$ cat src/rtl/io_ctrl_pkg.sv
// Shared constants for the memory-mapped I/O controller: register map and bus width.
package io_ctrl_pkg;

    localparam int BUS_DW = 32;

    localparam logic [31:0] IO_IN_OFS    = 32'h00;
    localparam logic [31:0] IO_PEND_OFS  = 32'h04;
    localparam logic [31:0] IO_IRQEN_OFS = 32'h08;
    localparam logic [31:0] IO_OUT_BASE  = 32'h10;

    // Number of bus words needed to cover a vector of the given width.
    function automatic int num_words(input int width);
        return (width + BUS_DW - 1) / BUS_DW;
    endfunction

endpackage

$ cat src/rtl/io_debouncer.sv
// Two-flop synchroniser followed by a per-bit stability counter. An input
// change is accepted only after DEBOUNCE_CYCLES consecutive synchronised
// cycles that differ from the accepted value.
module io_debouncer #(
    parameter int WIDTH           = 14,
    parameter int DEBOUNCE_CYCLES = 4
) (
    input  logic             clock,
    input  logic             reset,
    input  logic [WIDTH-1:0] pins,
    output logic [WIDTH-1:0] deb
);

    localparam int              CNT_W    = $clog2(DEBOUNCE_CYCLES + 1);
    localparam logic [CNT_W-1:0] CNT_LAST = CNT_W'(DEBOUNCE_CYCLES - 1);

    logic [WIDTH-1:0]            sync_ff1;
    logic [WIDTH-1:0]            sync_ff;
    logic [WIDTH-1:0][CNT_W-1:0] cnt;

    // Bring asynchronous pins into the clock domain.
    always_ff @(posedge clock) begin
        if (!reset) begin
            sync_ff1 <= '0;
            sync_ff  <= '0;
        end else begin
            sync_ff1 <= pins;
            sync_ff  <= sync_ff1;
        end
    end

    // Any return to the accepted value restarts the count, so short glitches vanish.
    always_ff @(posedge clock) begin
        if (!reset) begin
            deb <= '0;
            cnt <= '0;
        end else begin
            for (int i = 0; i < WIDTH; i++) begin
                if (sync_ff[i] == deb[i]) begin
                    cnt[i] <= '0;
                end else if (cnt[i] == CNT_LAST) begin
                    deb[i] <= sync_ff[i];
                    cnt[i] <= '0;
                end else begin
                    cnt[i] <= cnt[i] + 1'b1;
                end
            end
        end
    end

endmodule

$ cat src/rtl/io_controller.sv
// Memory-mapped I/O controller: debounced inputs with rising-edge pending bits
// and a level interrupt, byte-strobed output registers, fixed 1-cycle bus ack.
module io_controller
    import io_ctrl_pkg::*;
#(
    parameter int IN_WIDTH        = 14,
    parameter int OUT_WIDTH       = 52,
    parameter int DEBOUNCE_CYCLES = 4,
    parameter int ADDR_WIDTH      = 8
) (
    input  logic                  clock,
    input  logic                  reset,
    input  logic                  bus_req,
    input  logic                  bus_we,
    input  logic [ADDR_WIDTH-1:0] bus_addr,
    input  logic [31:0]           bus_wdata,
    input  logic [3:0]            bus_wstrb,
    output logic [31:0]           bus_rdata,
    output logic                  bus_ack,
    output logic                  irq,
    input  logic [IN_WIDTH-1:0]   io_input_bus,
    output logic [OUT_WIDTH-1:0]  io_output_bus
);

    localparam int NUM_OUT_WORDS = num_words(OUT_WIDTH);
    localparam int OUT_PAD       = NUM_OUT_WORDS * BUS_DW;

    logic [IN_WIDTH-1:0]      deb, deb_q, rise;
    logic [IN_WIDTH-1:0]      pend_q, irqen_q, pend_clr, in_byte_en;
    logic [OUT_WIDTH-1:0]     out_q;
    logic [OUT_PAD-1:0]       out_ext;
    logic [31:0]              addr_word, rd_mux;
    logic                     wr_en;
    logic                     sel_pend, sel_irqen;
    logic [NUM_OUT_WORDS-1:0] sel_out;

    io_debouncer #(
        .WIDTH           (IN_WIDTH),
        .DEBOUNCE_CYCLES (DEBOUNCE_CYCLES)
    ) u_deb (
        .clock (clock),
        .reset (reset),
        .pins  (io_input_bus),
        .deb   (deb)
    );

    // Low address bits are masked rather than dropped so the whole port is consumed.
    assign addr_word = 32'(bus_addr) & ~32'h3;
    assign wr_en     = bus_req && bus_we;
    assign sel_pend  = (addr_word == IO_PEND_OFS);
    assign sel_irqen = (addr_word == IO_IRQEN_OFS);
    assign rise      = deb & ~deb_q;
    assign out_ext   = OUT_PAD'(out_q);
    assign irq       = |(pend_q & irqen_q);
    assign io_output_bus = out_q;

    // Address decode of output words and per-bit byte enables for the input-wide registers.
    always_comb begin
        sel_out    = '0;
        in_byte_en = '0;
        for (int k = 0; k < NUM_OUT_WORDS; k++)
            sel_out[k] = (addr_word == IO_OUT_BASE + 32'(4 * k));
        for (int i = 0; i < IN_WIDTH; i++)
            in_byte_en[i] = bus_wstrb[i / 8];
        pend_clr = (wr_en && sel_pend) ? (bus_wdata[IN_WIDTH-1:0] & in_byte_en) : '0;
    end

    // Read mux over pre-write register state; unmapped addresses return zero.
    always_comb begin
        rd_mux = '0;
        if (addr_word == IO_IN_OFS) rd_mux = 32'(deb);
        if (sel_pend)               rd_mux = 32'(pend_q);
        if (sel_irqen)              rd_mux = 32'(irqen_q);
        for (int k = 0; k < NUM_OUT_WORDS; k++)
            if (sel_out[k]) rd_mux = out_ext[k*BUS_DW +: BUS_DW];
    end

    // Edge capture, W1C pending (a new edge beats a same-cycle clear) and interrupt enables.
    always_ff @(posedge clock) begin
        if (!reset) begin
            deb_q   <= '0;
            pend_q  <= '0;
            irqen_q <= '0;
        end else begin
            deb_q  <= deb;
            pend_q <= (pend_q & ~pend_clr) | rise;
            if (wr_en && sel_irqen)
                for (int i = 0; i < IN_WIDTH; i++)
                    if (in_byte_en[i]) irqen_q[i] <= bus_wdata[i];
        end
    end

    // Output register bits; bits beyond OUT_WIDTH simply do not exist.
    always_ff @(posedge clock) begin
        if (!reset) begin
            out_q <= '0;
        end else if (wr_en) begin
            for (int i = 0; i < OUT_WIDTH; i++)
                if (sel_out[i / BUS_DW] && bus_wstrb[(i % BUS_DW) / 8])
                    out_q[i] <= bus_wdata[i % BUS_DW];
        end
    end

    // Registered ack and read data, one cycle after every request.
    always_ff @(posedge clock) begin
        if (!reset) begin
            bus_ack   <= 1'b0;
            bus_rdata <= '0;
        end else begin
            bus_ack   <= bus_req;
            bus_rdata <= (bus_req && !bus_we) ? rd_mux : '0;
        end
    end

endmodule
$ cat config.mk
export PLATFORM = ihp-sg13g2
export DESIGN_NAME = io_controller
export DESIGN_NICKNAME = d
export VERILOG_FILES = /design/src/rtl/io_ctrl_pkg.sv /design/src/rtl/io_debouncer.sv /design/src/rtl/io_controller.sv
export SDC_FILE = /design/constraint.sdc
export NUM_CORES = 1
export LEC_CHECK = 0
export BUFFER_PORTS_ARGS = -buffer_cell sg13g2_buf_2
export CAP_MARGIN = 15
export CORE_MARGIN = 25
export CORE_UTILIZATION = 50
export CTS_CLUSTER_DIAMETER = 30
export CTS_CLUSTER_SIZE = 8
export DETAILED_ROUTE_END_ITERATION = 8
export PLACE_DENSITY = 0.8
export SLEW_MARGIN = 20
export SYNTH_ARGS = -nofsm -noshare
export SYNTH_HDL_FRONTEND = slang
export SYNTH_HIERARCHICAL = 1
export SYNTH_SLANG_ARGS = --single-unit
$ cat constraint.sdc
create_clock -name clock -period 1.5 [get_ports clock]
set_clock_uncertainty 0.05 [all_clocks]
set_input_delay 0.225 -clock clock [delete_from_list [all_inputs] [get_ports clock]]
set_output_delay 0.225 -clock clock [all_outputs]
set_load 0.02 [all_outputs]
==> impl_results.md, run 1 <==
- Outcome: finished clean
- Metal4 wire length: 1.745 mm
- Tap cells: 0
- Most used DFF post-synth: dfrbpq_1
- Initial core utilization: 51.54%
- Most common cell in the synthesized netlist: dfrbpq_1
- Register area share after synthesis: 62.22%
- Antenna violation net count after detailed routing: 0
- R2R Setup Slk: ~0.71 ns
- Placer Congestion: 0.5884
- Largest family of logic cells by synthesized area: simple AND/OR/NAND/NOR gates
- WL/cell: 25.63 um
- Max H-tree Level: 3
- CP top delay family: simple AND/OR/NAND/NOR gates
- CP peak stage delay: 0.21 ns
- Die Span Y: 232.3 um
- Max Root-Sink Buffers: 3
- Metal3 routed WL: 13.60 mm
- Share of layout cells above drive strength 1: 19.64%
- Synth cell types: 33
- Overall power: 17.24 mW
- Yosys reg bits: 211
- Crit path capture type: output pin
- Final Hold Vio Count: 0
- Initial antenna violation count: 0
- Fin. max-slew vios: 0
- Crit path DAT: 1.12 ns
- Metal2 WL: between 15 and 20 mm
- P per Cell Area: between 700 and 800 nW/um2
- Cell Area, Synth: 16,610 um2
- Total track usage: 8.047%
- Hpwl dp: around 25 mm
- N_diodes: 0
- DRC viols: 0
- Avg Cell Area, Syn: 20.28 um2
- Initial DRC Count: between 400 and 500
- Largest net degree at the start of global routing: 9
- Worst Path Required: around 1.2 ns
- Crit-path max FO: 3
- Bufs and invs on worst path: 1
- Number of gates resized after cts: 0
- HP Start: bus_wdata[21]
- First-pass GRT wire length: 50.49 mm
- Sequence of cells on the critical path: a22oi_1 > and4_1 > nand4_1 > buf_2
- Avg Vias per Cell: 5.380
- Chip Width: around 230 um
- CTS Sinks: 211
- Dpl ws: 0.1376 ns
- Hold Crit Class: in -> reg
- Post-synthesis compound-gate area fraction: between 6 and 7%
- Nets@finish: 1,348
- Site row count: 47
- RSZ-0062 raised after global routing: false
- I/O pin count: 148
- Max_slew headroom: 85.47%
- Root Buffer Master: buf_8
- Synth area leaders: dfrbpq_1 62%, and2_1 5.5%, o21ai_1 4.4%, mux2_1 3.9%, nand3_1 3.6%
- Top cells by count, synth: 211 x dfrbpq_1, 100 x and2_1, 80 x o21ai_1, 68 x nand2_1, 66 x nand3_1
- Actual slew at the worst max-slew pin: 0.3643 ns
- Via count: around 7,200
- IO buf count: 145
- Share of the synthesized area in the top cell type: between 60 and 70%
- Worst setup startpoint: pend_q[12]$_SDFF_PN0_
- Post-route setup TNS: 0 ns
- Final Cycle Share: 92.98%
- Critical Path Source Type: flip-flop
- CP Class: reg -> out
- Worst-skew pair later-pin latency: 0.32 ns
- Core ar.: 32,230 um2
- Xor/xnor share of the synthesized area: approximately 2.4%
- Clock buffer count from CTS: 61
- Worst reg2reg startpoint: u_deb/deb[9]$_SDFFE_PN0P_
- Final WS setup: between 0.1 and 0.15 ns
- Max-fanout violation count: 0
- Peak supply drop: around 8.9 mV
- Die area: 53,950 um2
- WL final: 34.07 mm
- FMAX: 0.7170 GHz
- Postcts setup bufs: 0
- CTS tree: built
- Multiplexer share of the synthesized area: 4.620%
- Area grow syn2layout: 39.08%
- Reg clk slew, reported paths: 0.03 ns
- Yosys top cell by area: dfrbpq_1
- Synth warnings: 4
- Vias in the first global route: slightly above 7,000
- Leak: 775.6 nW
- Total of max-cap violations: 0
- CTS Hold Bufs: 14
- Final setup vio count: 0
- Slowest-stage cell, CP: and4_1
- First drt pass iteration count: 4
- Simple-gate share of the synthesized area: 18.71%
- Syn Inst Count: 819
- Shortest period the worst path allows: between 1 and 1.5 ns
- GRT overflow: 0
-- power by group --
group | switching (mW) | internal [mW]
clock network | 2.41 | 6.76
registers | 0.0170 | 7.68
logic | 0.223 | 0.149
total | 2.65 | 14.6
-- flip-flops by register name, indices dropped and copies added, names as in the netlist --
register / flops
bus_ack: 1
bus_rdata: 32
deb_q: 14
io_output_bus: 52
irqen_q: 14
pend_q: 14
u_deb/cnt: 42
u_deb/deb: 14
u_deb/sync_ff: 14
u_deb/sync_ff1: 14
-- through the flow --
step	std cells	instance area, um2	hold slack [ns]	utilization [%]
CTS	1322	22990	0.002345	71.32
global route	1329	23100	0.008321	71.68
global placement	1202	19410	0.2004	60.20
floorplan	1028	18130	0.1989	-
detailed placement	1202	19410	0.2005	60.20
finish	1329	23100	0.03194	71.68
-- logic make-up after synthesis --
kind of cell / Yosys count
xor+xnor: 28
compound gates: 121
mux: 39
simple gates: 337
buf+inv: 81
flops: 211
other cells: 2
-- final cells by class --
type	instances	area, um2
tie	211	1531
sequential	211	10340
multi-input combinational	525	5434
timing repair buffer	252	2315
inverter	24	132.5
clock inverter	25	181.4
clock buffer	81	3173
fill	1297	9130
-- metal layers --
layer | vias to the layer above | global-route usage (%) | part of all wire [%]
Metal1 | 3771 | - | -
Metal2 | 3151 | 21.18 | 55
Metal3 | 228 | 11.70 | 40
Metal4 | 0 | 0.3689 | 5.1
Metal5 | - | 0 | 0
-- layout by cell type, fill, tap and decap left out, types with 10 or more instances in the layout --
cell	instances
nor4_1	15
buf_2	155
nand2_1	68
buf_16	58
a22oi_1	24
a21oi_1	14
nand2b_1	16
nand3b_1	15
buf_8	23
o21ai_1	80
inv_1	31
tiehi	211
nor3_1	30
mux2_1	36
inv_2	14
dfrbpq_1	211
dlygate4sd3_1	21
xnor2_1	28
nand3_1	66
and2_1	100
buf_1	74
nand4_1	10
-- worst paths after layout --
path	to	cells past startpoint
setup / recovery	irq	4
hold / removal	io_output_bus[21]$_SDFFE_PN0P_	3
setup reg to reg	bus_rdata[9]$_SDFF_PN0_	3
hold reg to reg	u_deb/sync_ff[7]$_SDFF_PN0_	1
-- worst reg2reg max path, delay by kind of cell, from the launching register on --
family	cells	stage delay, ns
DFF	1	0.24
AOI/OAI and AO/OA	1	0.11
and+or+nand+nor	1	0.09
muxes	1	0.17
Note: power is estimated with default switching activity, not from simulation.
==> run 2: changes to the inputs <==
Settings changed: CAP_MARGIN 15 to not set, SETUP_SLACK_MARGIN set to 0.15.
==> run 2 against run 1 <==
Against the previous run: flip-flop and latch count did not move; die area did not move; global-route usage rose by 0.090 points; critical path depth did not move; final area rose by 0.16%; first-iteration DRC count rose by 12%; via count rose by 0.49%; sequential power barely moved; clock-buffer cell count did not move; routed wire length rose by 1.0%; total power barely moved; worst setup slack improved by 0.014 ns; critical path type unchanged; largest power group unchanged; highest routed layer is now Metal5.
==> impl_results.md, run 2 (same netlist as run 1, synthesis figures left out) <==
- Worst Path Required: 1.22 ns (about the same)
- Fin. max-slew vios: 0 (unchanged)
- Total of max-cap violations: 0 (unchanged)
- Critical Path Source Type: flip-flop
- Total track usage: 8.137% (+0.090 points)
- GRT overflow: 0 (unchanged)
- First drt pass iteration count: 4 (unchanged)
- Register area: 10,340 um2 (about the same)
- Post-route non-filler standard cell count: 1,333 (+0.30%)
- Worst-skew pair later-pin latency: 0.32 ns (about the same)
- Site row count: 47 (unchanged)
- IO buf count: 145 (unchanged)
- Shortest period the worst path allows: 1.381 ns (-0.01364 ns)
- Initial core utilization: 51.54% (unchanged)
- Metal2 WL: 19.16 mm (+2.4%)
- Die area: 53,950 um2 (unchanged)
- Clock buffer count from CTS: 61 (unchanged)
- Peak supply drop: 8.909 mV (about the same)
- Die Span Y: 232.3 um (unchanged)
- # fillers: 1,291 (-0.46%)
- Chip Width: 232.3 um (unchanged)
- DRC viols: 0 (unchanged)
- Reg clk slew, reported paths: 0.02 ns (about the same)
- RSZ-0062 raised after global routing: true
- CTS tree: built
- Crit path capture type: output pin
- Core ar.: 32,230 um2 (unchanged)
- Outcome: finished clean
- Final Cycle Share: 92.07% (-0.91 points)
- Most common cell after layout, fill and taps aside: tiehi
- Placed cells: 1,202 (unchanged)
- Most frequent cells in the layout: 211 x tiehi, 207 x dfrbpq_1, 155 x buf_2
- Share of layout cells above drive strength 1: 19.88% (+0.24 points)
- I/O pin count: 148 (unchanged)
- WL final: 34.41 mm (+1.0%)
- P per Cell Area: 745.0 nW/um2 (-0.13%)
- Worst hold slack: 0.03076 ns (-0.001182 ns)
- Tap cells: 0 (unchanged)
- Max reg flops: 52 (unchanged)
- Hold Crit Class: in -> reg
- WL/cell: 25.81 um (+0.70%)
- Post-route setup TNS: 0 ns (unchanged)
- Area grow syn2layout: 39.30%
- Vias in the first global route: 7,174 (+0.50%)
- Initial antenna violation count: 0 (unchanged)
- Final setup vio count: 0 (unchanged)
- Crit-path max FO: 3 (unchanged)
- Final Hold Vio Count: 0 (unchanged)
- FMAX: 0.7241 GHz (+0.99%)
- Max Root-Sink Buffers: 3 (unchanged)
- Placer Congestion: 0.5884 (unchanged)
- Max-fanout violation count: 0 (unchanged)
- N_diodes: 0 (unchanged)
- Footprint of the multi-input gates: 5434 um2 (unchanged)
- First-pass GRT wire length: 51.10 mm (+1.2%)
- Actual slew at the worst max-slew pin: 0.3959 ns (+0.03161 ns)
- Hpwl dp: 24.54 mm (unchanged)
- Max H-tree Level: 3 (unchanged)
- Via count: 7,185 (+0.49%)
- Max_slew headroom: 84.21% (-1.3 points)
- Root Buffer Master: buf_8
- Leak: 775.2 nW (about the same)
- Overall power: 17.24 mW (about the same)
- CP Class: reg -> out
- Largest net degree at the start of global routing: 9 (unchanged)
- Metal3 routed WL: 13.69 mm (+0.69%)
- Antenna violation net count after detailed routing: 0 (unchanged)
- Avg Vias per Cell: 5.390 (+0.19%)
- Metal4 wire length: 1.546 mm (-11%)
- Nets@finish: 1,352 (+0.30%)
- CTS Sinks: 211 (unchanged)
- Crit path DAT: 1.11 ns (about the same)
- Initial DRC Count: 458 (+12%)
==> run 2: cell count changes in the layout (fill, tap and decap cells not counted), sizes merged <==
cell	before	now
buf	312	316
==> run 2: what timing repair did <==
action                                  4_1_cts  5_1_grt
setup buffers                                 4        0
hold buffers                                 14        7
hold endpoints to repair                     14        7
gates resized for setup                       4        0
endpoints found under the setup margin        1        1
pin swaps                                     2        1
==> run 2: metrics by stage <==
step / util [%] / worst slack [ns] / cell area (um2)
final: 71.79 / 0.1190 / 23140
after global routing: 71.79 / 0.04336 / 23140
after CTS: 71.43 / 0.1094 / 23030
after detailed placement: 60.20 / 0.1376 / 19410
after global placement: 60.20 / 0.1600 / 19410
after floorplan: - / 0.3864 / 18130
==> run 2: per-layer routing <==
metal	vias up	share of wire (%)	track usage [%]
Metal2	3170	56	21.45
Metal3	233	40	11.78
Metal5	-	0.015	0
Metal1	3780	-	-
Metal4	2	4.5	0.4090
==> run 2: worst max-delay path, stage by stage (launching register included) <==
cell and delay (ns):
dfrbpq_1 0.20, a22oi_1 0.12, and4_1 0.20, nand4_1 0.13
buf_2 0.14
==> run 2: where the power goes <==
group / switching (mW) / total [mW] / internal, mW
sequential: 0.0170 / 7.70 / 7.68
combinational: 0.224 / 0.373 / 0.149
clock: 2.41 / 9.17 / 6.76
total: 2.65 / 17.2 / 14.6
==> run 2: worst paths after layout <==
| path | start | end | slack [ns] | depth (start not counted) |
|---|---|---|---|---|
| max | pend_q[7]$_SDFF_PN0_ | irq | 0.12 | 4 |
| min reg2reg | u_deb/sync_ff1[7]$_SDFF_PN0_ | u_deb/sync_ff[7]$_SDFF_PN0_ | 0.20 | 1 |
| min | bus_wdata[20] | io_output_bus[20]$_SDFFE_PN0P_ | 0.03 | 3 |
| max reg2reg | pend_q[10]$_SDFF_PN0_ | bus_rdata[10]$_SDFF_PN0_ | 0.70 | 4 |
==> run 2: final cells by class <==
type	count	share of cell area (%)
clock buffer	81	13.71
clock inverter	25	0.7841
inverter	24	0.5724
multi-input combinational	525	23.48
sequential	211	44.70
tie	211	6.618
timing repair buffer	256	10.13
